File: src/rtl/rom_read_arbiter_pkg.sv
// Shared types and helpers for the ROM read arbiter: response tag layout,
// round-robin pick and one-hot to index conversion.
package rom_arb_pkg;

    localparam int MAX_REQ = 16;
    localparam int ID_BITS = 4;

    typedef struct packed {
        logic               vld;
        logic [ID_BITS-1:0] id;
        logic               err;
    } rsp_tag_t;

    // Scan from ptr upward with wrap-around over n requesters; first set bit wins.
    function automatic logic [MAX_REQ-1:0] rr_pick(input logic [MAX_REQ-1:0] valid,
                                                   input logic [ID_BITS-1:0] ptr,
                                                   input int                 n);
        logic [MAX_REQ-1:0] grant;
        logic               found;
        int                 idx;
        grant = '0;
        found = 1'b0;
        for (int k = 0; k < MAX_REQ; k++) begin
            idx = int'(ptr) + k;
            if (idx >= n) idx -= n;
            if (k < n && !found && idx < MAX_REQ && valid[idx]) begin
                grant[idx] = 1'b1;
                found      = 1'b1;
            end
        end
        return grant;
    endfunction

    function automatic logic [ID_BITS-1:0] onehot2idx(input logic [MAX_REQ-1:0] oh);
        logic [ID_BITS-1:0] idx;
        idx = '0;
        for (int k = 0; k < MAX_REQ; k++) begin
            if (oh[k]) idx |= ID_BITS'(k);
        end
        return idx;
    endfunction

endpackage

File: src/rtl/rom_read_arbiter_if.sv
// Requester and ROM side bus of the ROM read arbiter; slave = arbiter view,
// master = requesters plus ROM view.
interface rom_read_arbiter_if #(
    parameter int NUM_REQ = 4,
    parameter int WIDTH   = 8,
    parameter int DEPTH   = 8
);
    localparam int ADDR_BITS = $clog2(DEPTH);

    logic [NUM_REQ-1:0]           REQ_VALID;
    logic [NUM_REQ*ADDR_BITS-1:0] REQ_ADDR;
    logic [NUM_REQ-1:0]           REQ_READY;
    logic [NUM_REQ-1:0]           RSP_VALID;
    logic [WIDTH-1:0]             RSP_DATA;
    logic                         RSP_ERR;
    logic [ADDR_BITS-1:0]         ROM_ADDRESS;
    logic [WIDTH-1:0]             ROM_DATAOUT;

    modport slave (
        input  REQ_VALID, REQ_ADDR, ROM_DATAOUT,
        output REQ_READY, RSP_VALID, RSP_DATA, RSP_ERR, ROM_ADDRESS
    );

    modport master (
        output REQ_VALID, REQ_ADDR, ROM_DATAOUT,
        input  REQ_READY, RSP_VALID, RSP_DATA, RSP_ERR, ROM_ADDRESS
    );

endinterface

File: src/rtl/rom_read_arbiter_rr_arbiter.sv
// Purely combinational round-robin picker: one-hot grant plus its index.
module rr_arbiter
    import rom_arb_pkg::*;
#(
    parameter int NUM_REQ = 4,
    parameter int IDW     = $clog2(NUM_REQ)
) (
    input  logic [NUM_REQ-1:0] valid,
    input  logic [IDW-1:0]     ptr,
    output logic [NUM_REQ-1:0] grant,
    output logic [IDW-1:0]     idx
);

    logic [MAX_REQ-1:0] pick;

    always_comb begin
        pick  = rr_pick(MAX_REQ'(valid), ID_BITS'(ptr), NUM_REQ);
        grant = pick[NUM_REQ-1:0];
        idx   = IDW'(onehot2idx(pick));
    end

endmodule

File: src/rtl/rom_read_arbiter.sv
// Shares one registered-output single-port ROM among NUM_REQ requesters with
// round-robin grants and a fixed 2-cycle, in-order, tagged response pipeline.
module rom_read_arbiter
    import rom_arb_pkg::*;
#(
    parameter int NUM_REQ = 4,
    parameter int WIDTH   = 8,
    parameter int DEPTH   = 8
) (
    input logic                 CLK,
    input logic                 RSTn,
    rom_read_arbiter_if.slave   bus
);

    localparam int ADDR_BITS = $clog2(DEPTH);
    localparam int IDW       = $clog2(NUM_REQ);
    localparam logic [ADDR_BITS:0] DEPTH_W = (ADDR_BITS+1)'(DEPTH);

    logic [IDW-1:0]       ptr;
    logic [IDW-1:0]       gidx;
    logic [NUM_REQ-1:0]   grant;
    logic                 hs;
    logic [ADDR_BITS-1:0] win_addr;
    logic [ADDR_BITS-1:0] held_addr;
    logic                 win_err;
    rsp_tag_t             s1;

    rr_arbiter #(.NUM_REQ(NUM_REQ), .IDW(IDW)) u_arb (
        .valid (bus.REQ_VALID),
        .ptr   (ptr),
        .grant (grant),
        .idx   (gidx)
    );

    // NOTE: every output of this block is assigned on every pass, so no latch is inferred.
    always_comb begin
        bus.REQ_READY   = RSTn ? grant : '0;
        hs              = |(bus.REQ_READY & bus.REQ_VALID);
        win_addr        = bus.REQ_ADDR[gidx*ADDR_BITS +: ADDR_BITS];
        win_err         = {1'b0, win_addr} >= DEPTH_W;
        // Idle cycles replay the last granted address so the ROM input stays quiet.
        bus.ROM_ADDRESS = hs ? win_addr : held_addr;
    end

    // NOTE: registers use <= so each one samples pre-edge values of the others.
    // NOTE: response data/tag registers are reset because RSP_DATA must read 0 after reset.
    always_ff @(posedge CLK or negedge RSTn) begin
        if (!RSTn) begin
            ptr           <= '0;
            held_addr     <= '0;
            s1            <= '0;
            bus.RSP_VALID <= '0;
            bus.RSP_DATA  <= '0;
            bus.RSP_ERR   <= 1'b0;
        end else begin
            if (hs) begin
                ptr       <= (gidx == IDW'(NUM_REQ-1)) ? '0 : gidx + 1'b1;
                held_addr <= win_addr;
            end
            s1            <= '{vld: hs, id: ID_BITS'(gidx), err: win_err};
            bus.RSP_VALID <= s1.vld ? (NUM_REQ'(1) << s1.id) : '0;
            if (s1.vld) begin
                bus.RSP_DATA <= s1.err ? '0 : bus.ROM_DATAOUT;
                bus.RSP_ERR  <= s1.err;
            end
        end
    end

    // A pending request must keep VALID and ADDR stable until it is accepted.
    for (genvar i = 0; i < NUM_REQ; i++) begin : g_proto
        a_hold : assert property (@(posedge CLK) disable iff (!RSTn)
            (bus.REQ_VALID[i] && !bus.REQ_READY[i]) |=>
            (bus.REQ_VALID[i] && $stable(bus.REQ_ADDR[i*ADDR_BITS +: ADDR_BITS])));
    end

endmodule

File: src/flat_wrapper.sv
// flat-port wrapper written by rule: the top's interface ports become plain ports
module rom_read_arbiter_flat import rom_arb_pkg::*;
#(
    parameter int NUM_REQ = 4,
    parameter int WIDTH   = 8,
    parameter int DEPTH   = 8
)
  (CLK, RSTn, bus_REQ_VALID, bus_REQ_ADDR, bus_ROM_DATAOUT, bus_REQ_READY, bus_RSP_VALID, bus_RSP_DATA, bus_RSP_ERR, bus_ROM_ADDRESS);
  rom_read_arbiter_if #(.NUM_REQ(NUM_REQ), .WIDTH(WIDTH), .DEPTH(DEPTH)) bus_i ();
  input logic CLK;
  input logic RSTn;
  input wire logic [$bits(bus_i.REQ_VALID)-1:0] bus_REQ_VALID;
  input wire logic [$bits(bus_i.REQ_ADDR)-1:0] bus_REQ_ADDR;
  input wire logic [$bits(bus_i.ROM_DATAOUT)-1:0] bus_ROM_DATAOUT;
  output wire logic [$bits(bus_i.REQ_READY)-1:0] bus_REQ_READY;
  output wire logic [$bits(bus_i.RSP_VALID)-1:0] bus_RSP_VALID;
  output wire logic [$bits(bus_i.RSP_DATA)-1:0] bus_RSP_DATA;
  output wire logic [$bits(bus_i.RSP_ERR)-1:0] bus_RSP_ERR;
  output wire logic [$bits(bus_i.ROM_ADDRESS)-1:0] bus_ROM_ADDRESS;
  assign bus_i.REQ_VALID = bus_REQ_VALID;
  assign bus_i.REQ_ADDR = bus_REQ_ADDR;
  assign bus_i.ROM_DATAOUT = bus_ROM_DATAOUT;
  assign bus_REQ_READY = bus_i.REQ_READY;
  assign bus_RSP_VALID = bus_i.RSP_VALID;
  assign bus_RSP_DATA = bus_i.RSP_DATA;
  assign bus_RSP_ERR = bus_i.RSP_ERR;
  assign bus_ROM_ADDRESS = bus_i.ROM_ADDRESS;
  rom_read_arbiter #(.NUM_REQ(NUM_REQ), .WIDTH(WIDTH), .DEPTH(DEPTH)) u_core (.CLK(CLK), .RSTn(RSTn), .bus(bus_i));
endmodule
File: config.mk
export PLATFORM = ihp-sg13g2
export DESIGN_NAME = rom_read_arbiter_flat
export DESIGN_NICKNAME = d
export VERILOG_FILES = /design/src/rtl/rom_read_arbiter_pkg.sv /design/src/rtl/rom_read_arbiter_if.sv /design/src/rtl/rom_read_arbiter_rr_arbiter.sv /design/src/rtl/rom_read_arbiter.sv /design/src/flat_wrapper.sv
export SDC_FILE = /design/constraint.sdc
export NUM_CORES = 1
export LEC_CHECK = 0
export BUFFER_PORTS_ARGS = -buffer_cell sg13g2_buf_2
export CAP_MARGIN = 25
export CORE_MARGIN = 20
export CORE_UTILIZATION = 45
export DETAILED_ROUTE_END_ITERATION = 8
export MAX_ROUTING_LAYER = Metal4
export PLACE_DENSITY = 0.74
export SYNTH_ARGS = -nofsm -noshare
export SYNTH_HDL_FRONTEND = slang
export SYNTH_SLANG_ARGS = --single-unit
File: constraint.sdc
create_clock -name CLK -period 2.6 [get_ports CLK]
set_clock_uncertainty 0.15 [all_clocks]
set_input_delay 0.52 -clock CLK [delete_from_list [all_inputs] [get_ports CLK]]
set_output_delay 0.52 -clock CLK [all_outputs]
set_load 0.1 [all_outputs]
==> results.md, run 1 <==
* Result of the run: completed
* Maximum root-to-sink buffer count at 2
* Well-Tap Cells at 0
* Worst reg2reg endpoint: u_core.held_addr[1]$_DFF_PN0_
* Static leakage at 113.0 nW
* Most common cell type on the critical path: sg13g2_buf_2
* GRT Util Overall at 0.07196
* Delay of the slowest cell on the worst path at 0.28 ns
* Routed WL at 3873 um
* Area of the multi-input gates at 751.2 um2
* RePlAce Congestion at 0.7425
* Max_cap viols at 0
* Max-fanout violation count at 0
* Start point of the worst hold path: u_core.s1[2]$_DFF_PN0_
* Via count of the first global-routing pass at 941
* Dominant cell type by area after synthesis: sg13g2_dfrbpq_1
* Drt initial violations at 43
* Worst R2R Path Depth at 7
* Post-route minimum period at 2.299 ns
* Clk Tree Root Cell: sg13g2_buf_2
* Critical setup path kind: input port to output port
* CTS resizes at 0
* Wire length the detailed router placed on Metal2 at 1895 um
* Fraction of synthesized cell area taken by the top area cell type at 0.5300
* Sequential power share at 0.468
* Switching Fraction at 0.4109
* Reg2reg setup slack at 1.15 ns
* Sum of negative setup slack at 0 ns
* Gr ovfl total at 0
* Post-detail-place hpwl at 3274 um
* Combinational share of power at 0.458
* Sequential standard cell area at 979.8 um2
* Number of antenna violations at the first check in global routing at 0
* Slowest cell on the critical path: sg13g2_a221oi_1
* Most common cell after layout, fill and taps aside: sg13g2_buf_2
* Number of cells produced by synthesis at 101
* RSZ-0062 raised after global routing: false
* Least setup slack across all paths after layout at 0.3011 ns
* Top achievable clock speed at 0.4350 GHz
* Power per unit of standard cell area at 559.6 nW/um2
* First-pass GRT wire length at 5976 um
* Post-detailed-route count of antenna-violating nets at 0
* Net total in the final layout at 180
* Largest fanout on the critical path at 6
* Instance count along the most critical hold path at 1
* Layout overhead on the synthesized area at 22.77%
* Worst-margin pin slew at 0.2722 ns
* Number of vias in the routed layout at 904
* Number of buffers and inverters on the critical path at 3
* Reg-to-reg startpoint: u_core.ptr[1]$_DFFE_PN0P_
* Drt first pass iters at 4
* Number of max-slew violations in the final report at 0
* Total internal power at 0.0007481 W
* Top Family by Delay on Critical Path: buffers and inverters
* Synthesized area per cell at 18.31 um2
* Effective utilization at floorplan at 0.4789
* Number of filler instances in the final layout at 207
* Final Total Pwr at 0.001270 W
* Netlist area before placement at 1849 um2
* Number of clock sinks seen by CTS at 20
* Largest voltage drop on the vdd net at 4.624 mV
* Clk Latency, worst-skew pair at 0.18 ns
* Portion of total power attributed to the clock network at 0.074
* Highest-count cells in the layout ignoring fill and taps: sg13g2_buf_2, sg13g2_dfrbpq_1, sg13g2_mux2_1
* Wire per inst at 25.48 um
* Number of setup buffers added after CTS at 0
* Max transition margin at 0.8914
* Chip width at 104.1 um
* Pin count of the biggest net entering global routing at 9
* Hold Path Class: register to register
* Routed wire length on Metal3 at 1887 um
* Cells traversed along the worst timing path: buf_2 -> inv_1 -> a221oi_1 -> nor3_1 -> nor4_1 -> mux2_1 -> buf_2
* TritonCTS clock tree: built
* Total number of yosys warnings at 1
* Post-placement setup slack at 0.3114 ns
* DRC at 0
* Sort of element at the end of the critical path: output port
* Number of placement rows at 16
* Number of storage elements in the synthesis netlist at 20
* Final count of negative-setup-slack endpoints at 0
* Synthesized Nets at 127
* Fraction of final layout cells sized beyond drive strength 1 at 0.3355
* Switching pwr at 0.0005219 W
* Top cells by area in the synthesized netlist: sg13g2_dfrbpq_1, sg13g2_mux2_1, sg13g2_nor2b_1
* Chip height at 104.1 um
* Destination of the worst hold path: u_core.bus.RSP_VALID[0]$_DFF_PN0_
* Endpoint required time on the critical path at 1.93 ns
* Hold buffers post-CTS at 0
* Count of boundary I/O pins at 46
* Category of the worst setup path launch point: input port
* DR vias/cell at 5.947
* Distinct cell type count after synthesis at 23
* Antenna diodes at 0
* Number of port buffers at 44
* Final hold violation count at 0
* Part of the cycle the worst path needs at 0.8842
* Core region area at 3861 um2
* Crit path arrival time at 1.63 ns
* Reg clk slew, reported paths at 0.05 ns
* Part of the Yosys area used for sequential elements at 0.5300
* Die area at 10,840 um2
* # H-tree levels at 2
* Total CTS buffers at 5
* Wire length on Metal4 at 89 um
==> flip-flops by register name, indices dropped and copies added, names as in the netlist <==
signal                count
u_core.held_addr          3
u_core.s1                 3
u_core.ptr                2
u_core.bus.RSP_DATA       8
u_core.bus.RSP_VALID      4
==> layout make-up <==
| cell class | count | share of cell area |
|---|---|---|
| inverter | 8 | 0.02238 |
| tie | 1 | 0.003197 |
| multi-input combinational | 69 | 0.3309 |
| clock buffer | 5 | 0.01998 |
| timing repair buffer | 49 | 0.1918 |
| sequential | 20 | 0.4317 |
==> power groups by stage <==
| stage | sequential, W | combinational (W) | clock, W |
|---|---|---|---|
| 3_3_place_gp | 0.000598 | 0.000578 | 0 |
| 2_1_floorplan | 0.000767 | 0.000323 | 0 |
| 6_report | 0.000595 | 0.000581 | 0.0000944 |
| 5_1_grt | 0.000604 | 0.000611 | 0.000110 |
| 3_5_place_dp | 0.000601 | 0.000584 | 0 |
| 4_1_cts | 0.000596 | 0.000584 | 0.0000979 |
==> Yosys cell counts (all sizes together) <==
master / n
a21o: 2
a21oi: 7
a221oi: 4
a22oi: 2
and2: 3
and3: 1
buf: 3
dfrbpq: 20
inv: 8
mux2: 11
nand2: 2
nand2b: 4
nand3: 1
nor2: 7
nor2b: 8
nor3: 8
nor4: 3
o21ai: 5
or2: 1
tielo: 1
==> through the flow <==
step / utilization / std cells / hold slack [ns] / area, um2
after CTS: 0.5879 / 152 / 0.1207 / 2270
after global placement: 0.5761 / 147 / 0.1056 / 2224
after detailed placement: 0.5761 / 147 / 0.1108 / 2224
after global routing: 0.5879 / 152 / 0.1305 / 2270
after floorplan: - / 101 / 0.09844 / 1849
final: 0.5879 / 152 / 0.1213 / 2270
==> worst max path at each step <==
stage                     cells after the start  slack, ns              from                  to
after CTS                                     7       0.32  bus_REQ_VALID[3]  bus_ROM_ADDRESS[2]
final                                         7       0.30  bus_REQ_VALID[3]  bus_ROM_ADDRESS[2]
after floorplan                               3       0.23  bus_REQ_VALID[3]    bus_REQ_READY[2]
after detailed placement                      7       0.31  bus_REQ_VALID[3]  bus_ROM_ADDRESS[2]
after global routing                          7       0.20  bus_REQ_VALID[3]  bus_ROM_ADDRESS[1]
after global placement                        7       0.35  bus_REQ_VALID[3]  bus_ROM_ADDRESS[1]
==> per-layer routing <==
| layer | track usage | share of wire |
|---|---|---|
| Metal5 | - | 0 |
| Metal3 | 0.08375 | 0.49 |
| Metal4 | 0.001366 | 0.023 |
| Metal2 | 0.1266 | 0.49 |
==> cells by family after synthesis <==
group | after synthesis | share of synthesized area
flip-flops | 20 | 0.5300
buffers and inverters | 11 | 0.05987
AND/OR/NAND/NOR | 38 | 0.1825
AO/OA/AOI/OAI | 20 | 0.1158
other | 1 | 0.003926
multiplexers | 11 | 0.1080
(Power assumes the default switching activity.)
==> run 2: changes to the inputs <==
--- a/config.mk
+++ b/config.mk
@@ -8,10 +8,11 @@
 export BUFFER_PORTS_ARGS = -buffer_cell sg13g2_buf_2
 export CAP_MARGIN = 25
 export CORE_MARGIN = 20
-export CORE_UTILIZATION = 45
+export CORE_UTILIZATION = 44
 export DETAILED_ROUTE_END_ITERATION = 8
+export GPL_ROUTABILITY_DRIVEN = 0
 export MAX_ROUTING_LAYER = Metal4
-export PLACE_DENSITY = 0.74
+export PLACE_DENSITY = 0.76
 export SYNTH_ARGS = -nofsm -noshare
 export SYNTH_HDL_FRONTEND = slang
 export SYNTH_SLANG_ARGS = --single-unit
==> constraint.sdc (replaced) <==
create_clock -name CLK -period 2.1 [get_ports CLK]
set_clock_uncertainty 0.15 [all_clocks]
set_input_delay 0.42 -clock CLK [delete_from_list [all_inputs] [get_ports CLK]]
set_output_delay 0.42 -clock CLK [all_outputs]
set_load 0.1 [all_outputs]
==> results.md, run 2 (same netlist as run 1, synthesis figures left out) <==
* Maximum root-to-sink buffer count at 2 (unchanged)
* Chip width at 104.8 um (was 104.1 um)
* Category of the worst setup path launch point: input port (unchanged)
* RSZ-0062 raised after global routing: false (unchanged)
* Cells traversed along the worst timing path: buf_2 -> nor2_1 -> a221oi_1 -> nand2b_1 -> a21o_1 -> inv_2 -> mux2_1 -> buf_16 (was buf_2 -> inv_1 -> a221oi_1 -> nor3_1 -> nor4_1 -> mux2_1 -> buf_2)
* Drt first pass iters at 4 (unchanged)
* Regs by FF count: u_core.bus.RSP_DATA (8), u_core.bus.RSP_VALID (4) (unchanged)
* Final count of negative-setup-slack endpoints at 0 (unchanged)
* Top achievable clock speed at 0.4992 GHz
* Power per unit of standard cell area at 695.3 nW/um2 (was 559.6 nW/um2)
* Static leakage at 108.7 nW (was 113.0 nW)
* Number of buffers and inverters on the critical path at 3 (unchanged)
* Number of placement rows at 16 (unchanged)
* Delay of the slowest cell on the worst path at 0.21 ns (was 0.28 ns)
* Post-route minimum period at 2.003 ns
* Most common cell after layout, fill and taps aside: sg13g2_buf_2 (unchanged)
* Reg clk slew, reported paths at 0.05 ns (about the same)
* Result of the run: completed (unchanged)
* Largest voltage drop on the vdd net at 10.69 mV (was 4.624 mV)
* Routed wire length on Metal3 at 1957 um (was 1887 um)
* Layout overhead on the synthesized area at 28.66% (was 22.77%)
* DR vias/cell at 5.649 (was 5.947)
* Number of max-slew violations in the final report at 0 (unchanged)
* Number of port buffers at 44 (unchanged)
* Via count of the first global-routing pass at 910 (was 941)
* Instance count along the most critical hold path at 1 (unchanged)
* Antenna diodes at 0 (unchanged)
* Clk Tree Root Cell: sg13g2_buf_2 (unchanged)
* Number of antenna violations at the first check in global routing at 0 (unchanged)
* Post-route core utilization at 0.6115 (was 0.5879)
* Chip height at 104.8 um (was 104.1 um)
* Number of vias in the routed layout at 870 (was 904)
* Net total in the final layout at 182 (was 180)
* Wire length on Metal4 at 100 um (was 89 um)
* Sum of negative setup slack at 0 ns (unchanged)
* Largest fanout on the critical path at 7 (was 6)
* Slowest cell on the critical path: sg13g2_mux2_1 (was sg13g2_a221oi_1)
* Top Family by Delay on Critical Path: simple AND/OR/NAND/NOR gates (was buffers and inverters)
* Total CTS buffers at 5 (unchanged)
* TritonCTS clock tree: built (unchanged)
* GRT Util Overall at 0.06505 (was 0.07196)
* Post-detail-place hpwl at 3095 um (was 3274 um)
* Highest-count cells in the layout ignoring fill and taps: sg13g2_buf_2, sg13g2_dfrbpq_1, sg13g2_mux2_1 (unchanged)
* Critical setup path kind: input port to output port (unchanged)
* Routed WL at 3661 um (was 3873 um)
* Worst-margin pin slew at 0.2621 ns (was 0.2722 ns)
* Wire per inst at 23.77 um (was 25.48 um)
* First-pass GRT wire length at 5436 um (was 5976 um)
* # H-tree levels at 2 (unchanged)
* Number of clock sinks seen by CTS at 20 (unchanged)
* Well-Tap Cells at 0 (unchanged)
* DRC at 0 (unchanged)
* Die area at 10,990 um2 (was 10,840 um2)
* Reg2reg setup slack at 0.70 ns (was 1.15 ns)
* Max-fanout violation count at 0 (unchanged)
* Hold Path Class: register to register (unchanged)
* Sort of element at the end of the critical path: output port (unchanged)
* Register with the most flip-flops: u_core.bus.RSP_DATA (unchanged)
* CP Depth at 8 (was 7)
* Hold buffers post-CTS at 0 (unchanged)
* Count of boundary I/O pins at 46 (unchanged)
* Endpoint required time on the critical path at 1.53 ns (was 1.93 ns)
* Part of the cycle the worst path needs at 0.9540
* Max transition margin at 0.8955 (was 0.8914)
* Crit path arrival time at 1.43 ns (was 1.63 ns)
* Max FFs per register at 8 (unchanged)
* Gr ovfl total at 0 (unchanged)
* Fraction of final layout cells sized beyond drive strength 1 at 0.3636 (was 0.3355)
* Effective utilization at floorplan at 0.4753 (was 0.4789)
* Worst R2R Path Depth at 7 (unchanged)
* Drt initial violations at 58 (was 43)
* Core region area at 3890 um2 (was 3861 um2)
* Post-detailed-route count of antenna-violating nets at 0 (unchanged)
* Clk Latency, worst-skew pair at 0.17 ns (was 0.18 ns)
* Pin count of the biggest net entering global routing at 9 (unchanged)
* Max_cap viols at 0 (unchanged)
* Wire length the detailed router placed on Metal2 at 1602 um (was 1895 um)
* Final hold violation count at 0 (unchanged)
## run 2: cell count changes in the layout (fill, tap and decap cells not counted), sizes merged
cell | before | now
buf | 54 | 56
## run 2: cell type report
cell class,count,area (um2)
Inverter,8,50.80
Timing Repair Buffer,51,517.1
Fill cell,213,1511
Multi-Input combinational cell,69,776.6
Clock buffer,5,45.36
Sequential cell,20,981.6
Tie cell,1,7.258
## run 2: path summary, 6_finish.rpt
check	start	endpoint
worst max-delay path	bus_REQ_VALID[2]	bus_ROM_ADDRESS[2]
worst min-delay path	u_core.s1[2]$_DFF_PN0_	u_core.bus.RSP_VALID[0]$_DFF_PN0_
worst max register to register	u_core.ptr[1]$_DFFE_PN0P_	u_core.held_addr[2]$_DFF_PN0_
worst min register to register	u_core.s1[2]$_DFF_PN0_	u_core.bus.RSP_VALID[0]$_DFF_PN0_
max in group asynchronous	RSTn	u_core.bus.RSP_DATA[3]$_DFFE_PN0P_
min in group asynchronous	RSTn	u_core.ptr[1]$_DFFE_PN0P_
## run 2: what timing repair did
action,CTS,global route
resized for setup,0,3
setup endpoints to repair,0,3
setup buffers,0,1
## run 2: power by group
group,internal [W],switching [W]
Clock,0.0000472,0.0000689
Sequential,0.000684,0.0000542
Combinational,0.000266,0.000534
Total,0.000997,0.000657
## run 2: metrics by stage
stage	total power (W)	hold slack (ns)	instances	setup slack (ns)	cell area [um2]
2_1_floorplan	0.001353	0.09844	101	0.1770	1863
3_3_place_gp	0.001534	0.1089	148	0.1328	2312
3_5_place_dp	0.001540	0.1119	148	0.1179	2312
4_1_cts	0.001655	0.1204	153	0.03466	2357
5_1_grt	0.001718	0.1320	154	0.0004707	2379
6_report	0.001654	0.1221	154	0.09669	2379
## run 2: layer usage
metal   up-vias  share of wire  global-route usage
Metal1      475              -                   -
Metal2      368           0.44              0.1017
Metal3       27           0.53             0.08570
Metal4        0          0.027           0.0004519
Metal5        -              0                   -
==> run 3: changes to the inputs <==
--- a/config.mk
+++ b/config.mk
@@ -5,14 +5,16 @@
 export SDC_FILE = /design/constraint.sdc
 export NUM_CORES = 1
 export LEC_CHECK = 0
+export ABC_AREA = 1
 export BUFFER_PORTS_ARGS = -buffer_cell sg13g2_buf_2
 export CAP_MARGIN = 25
 export CORE_MARGIN = 20
-export CORE_UTILIZATION = 44
+export CORE_UTILIZATION = 45
 export DETAILED_ROUTE_END_ITERATION = 8
 export GPL_ROUTABILITY_DRIVEN = 0
+export GPL_TIMING_DRIVEN = 0
 export MAX_ROUTING_LAYER = Metal4
-export PLACE_DENSITY = 0.76
+export PLACE_DENSITY = 0.74
 export SYNTH_ARGS = -nofsm -noshare
 export SYNTH_HDL_FRONTEND = slang
 export SYNTH_SLANG_ARGS = --single-unit
==> results.md, run 3 <==
* Category of the worst setup path launch point: register (was input port)
* Gr ovfl total at 0 (unchanged)
* Part of the cycle the worst path needs at 1.077 (was 0.9540)
* Failing checks: negative setup slack
* Fraction of final layout cells sized beyond drive strength 1 at 0.4474 (was 0.3636)
* Register with the most flip-flops: u_core.bus.RSP_DATA (unchanged)
* Reg2reg setup slack at 0.37 ns (was 0.70 ns)
* Synthesized area per cell at 14.69 um2 (was 18.31 um2)
* Core region area at 4503 um2 (was 3890 um2)
* Chip width at 110.7 um (was 104.8 um)
* Dominant cell type by area after synthesis: sg13g2_dfrbpq_1 (unchanged)
* Leading register cell type out of synthesis: sg13g2_dfrbpq_1 (unchanged)
* Chip height at 110.7 um (was 104.8 um)
* Well-Tap Cells at 0 (unchanged)
* DRC at 0 (unchanged)
* Via count of the first global-routing pass at 1,194 (was 910)
* Die area at 12,250 um2 (was 10,990 um2)
* Drt first pass iters at 4 (unchanged)
* Reg clk slew, reported paths at 0.04 ns (was 0.05 ns)
* Result of the run: finished with violations (was completed)
* Routed WL at 4853 um (was 3661 um)
* Fraction of synthesized cell area taken by the top area cell type at 0.4358 (was 0.5300)
* Number of storage elements in the synthesis netlist at 20 (unchanged)
* Hold Path Class: register to register (unchanged)
* Post-detail-place hpwl at 3658 um (was 3095 um)
* # H-tree levels at 2 (unchanged)
* Total CTS buffers at 5 (unchanged)
* Distinct cell type count after synthesis at 22 (was 23)
* Highest-count cells in the layout ignoring fill and taps: sg13g2_buf_2, sg13g2_buf_1, sg13g2_nand2_2 (was sg13g2_buf_2, sg13g2_dfrbpq_1, sg13g2_mux2_1)
* TritonCTS clock tree: built (unchanged)
* Number of antenna violations at the first check in global routing at 0 (unchanged)
* Part of the Yosys area used for sequential elements at 0.4358 (was 0.5300)
* DR vias/cell at 5.254 (was 5.649)
* Most common cell after layout, fill and taps aside: sg13g2_buf_2 (unchanged)
* Post-route minimum period at 2.262 ns (was 2.003 ns)
* Final count of negative-setup-slack endpoints at 3 (was 0)
* Leading cell type by number of instances after synthesis: sg13g2_nand2_1 (was sg13g2_dfrbpq_1)
* Number of vias in the routed layout at 1,198 (was 870)
* Max-fanout violation count at 0 (unchanged)
* Regs by FF count: u_core.bus.RSP_DATA (8), u_core.bus.RSP_VALID (4) (unchanged)
* Synthesized Nets at 179 (was 127)
* Worst R2R Path Depth at 17 (was 7)
* Effective utilization at floorplan at 0.4992 (was 0.4753)
* Top achievable clock speed at 0.4421 GHz (was 0.4992 GHz)
* RSZ-0062 raised after global routing: true (was false)
* Least setup slack across all paths after layout at -0.1618 ns (was 0.09669 ns)
* Netlist area before placement at 2248 um2 (was 1849 um2)
* Number of max-slew violations in the final report at 0 (unchanged)
* Drt initial violations at 65 (was 58)
* Number of cells produced by synthesis at 153 (was 101)
* Hold buffers post-CTS at 0 (unchanged)
* Clk Latency, worst-skew pair at 0.18 ns (was 0.17 ns)
* Post-detailed-route count of antenna-violating nets at 0 (unchanged)
* Crit path arrival time at 1.69 ns (was 1.43 ns)
* Total number of yosys warnings at 1 (unchanged)
* GRT Util Overall at 0.07662 (was 0.06505)
* Instance count along the most critical hold path at 1 (unchanged)
* Maximum root-to-sink buffer count at 2 (unchanged)
* Max FFs per register at 8 (unchanged)
* Top cells by area in the synthesized netlist: sg13g2_dfrbpq_1, sg13g2_nand2_1, sg13g2_nand3_1 (was sg13g2_dfrbpq_1, sg13g2_mux2_1, sg13g2_nor2b_1)
* Number of port buffers at 44 (unchanged)
* Max_cap viols at 0 (unchanged)
* Number of clock sinks seen by CTS at 20 (unchanged)
* Layout overhead on the synthesized area at 36.64% (was 28.66%)
* Wire per inst at 21.29 um (was 23.77 um)
* First-pass GRT wire length at 7437 um (was 5436 um)
* Sum of negative setup slack at -0.4812 ns (was 0 ns)
* Sort of element at the end of the critical path: output port (unchanged)
* Largest fanout on the critical path at 8 (was 7)
* Most frequent cells after synthesis: sg13g2_nand2_1, sg13g2_nor2_1, sg13g2_dfrbpq_1, sg13g2_nand3_1, sg13g2_nand2_2 (was sg13g2_dfrbpq_1, sg13g2_mux2_1, sg13g2_nor2b_1, sg13g2_nor3_1)
* Final hold violation count at 0 (unchanged)
* Worst-margin pin slew at 0.2191 ns (was 0.2621 ns)
* Max transition margin at 0.9126 (was 0.8955)
* Number of placement rows at 17 (was 16)
* Critical setup path kind: register to output port (was input port to output port)
* Pin count of the biggest net entering global routing at 9 (unchanged)
* Clk Tree Root Cell: sg13g2_buf_4 (was sg13g2_buf_2)
* Endpoint required time on the critical path at 1.53 ns (about the same)
* Antenna diodes at 0 (unchanged)
* Net total in the final layout at 256 (was 182)
* Count of boundary I/O pins at 46 (unchanged)
[run 3: per-layer routing]
metal	up-vias	wire (um)	GRT usage
Metal2	514	2620	0.1429
Metal3	28	2104	0.08438
Metal5	-	0	-
Metal4	0	128	0
Metal1	656	-	-
[run 3: cell families (layout without fill, tap and decap cells)]
kind of cell | after synthesis | in the layout | share of synthesized area
other cells | 1 | 1 | 0.003228
simple gates | 106 | 106 | 0.4084
mux | 8 | 8 | 0.06457
compound gates | 5 | 5 | 0.02744
buf+inv | 13 | 88 | 0.06053
flops | 20 | 20 | 0.4358
[run 3: metrics by stage]
stage | util | std cells | hold WS (ns) | area (um2) | setup WS [ns]
2_1_floorplan | - | 153 | 0.09843 | 2288 | 0.0005009
3_3_place_gp | 0.5967 | 197 | 0.1050 | 2687 | -0.1930
3_5_place_dp | 0.6064 | 203 | 0.1098 | 2731 | -0.3320
4_1_cts | 0.6644 | 224 | 0.1213 | 2992 | -0.1026
5_1_grt | 0.6821 | 228 | 0.1303 | 3072 | -0.2896
6_report | 0.6821 | 228 | 0.1209 | 3072 | -0.1618
[run 3: repair_timing]
item | 4_1_cts | 5_1_grt
setup buffers | 17 | 4
pin swaps | 16 | 7
gates resized for setup | 19 | 9
setup endpoints to repair | 7 | 6
[run 3: worst max-delay path, stage by stage (launching register included)]
cell             delay (ns)
sg13g2_dfrbpq_2        0.22
sg13g2_buf_16          0.09
sg13g2_nand2_2         0.08
sg13g2_inv_2           0.06
sg13g2_nor2_2          0.04
sg13g2_nand2_2         0.04
sg13g2_nand2_2         0.06
sg13g2_nor2_2          0.14
sg13g2_nand3_1         0.14
sg13g2_buf_1           0.10
sg13g2_nand2_1         0.05
sg13g2_nor2b_2         0.04
sg13g2_nand2_2         0.07
sg13g2_nor2_1          0.04
sg13g2_nor2_1          0.07
sg13g2_nor2_1          0.05
sg13g2_a21oi_2         0.09
sg13g2_buf_8           0.12
[run 3: path summary, 6_finish.rpt]
kind                                      startpoint                            endpoint
setup / recovery           u_core.ptr[0]$_DFFE_PN0P_                  bus_ROM_ADDRESS[0]
hold / removal                u_core.s1[2]$_DFF_PN0_   u_core.bus.RSP_VALID[1]$_DFF_PN0_
setup reg to reg           u_core.ptr[0]$_DFFE_PN0P_       u_core.held_addr[0]$_DFF_PN0_
hold reg to reg               u_core.s1[2]$_DFF_PN0_   u_core.bus.RSP_VALID[1]$_DFF_PN0_
max in group asynchronous                       RSTn  u_core.bus.RSP_DATA[2]$_DFFE_PN0P_
min in group asynchronous                       RSTn              u_core.s1[5]$_DFF_PN0_
[run 3: area by class of cell]
cell class	instances	area, um2
tie cells	1	7.258
repair buffers	71	720.3
multi-input cells	119	1198
flip-flops and latches	20	983.4
inverters	10	76.20
clock buffers	5	72.58
fillers	240	1432
plain buffers	2	14.52
Power of run 3 is not shown: default switching activity piles up to over one toggle a cycle in this logic, so the estimate is an artifact.
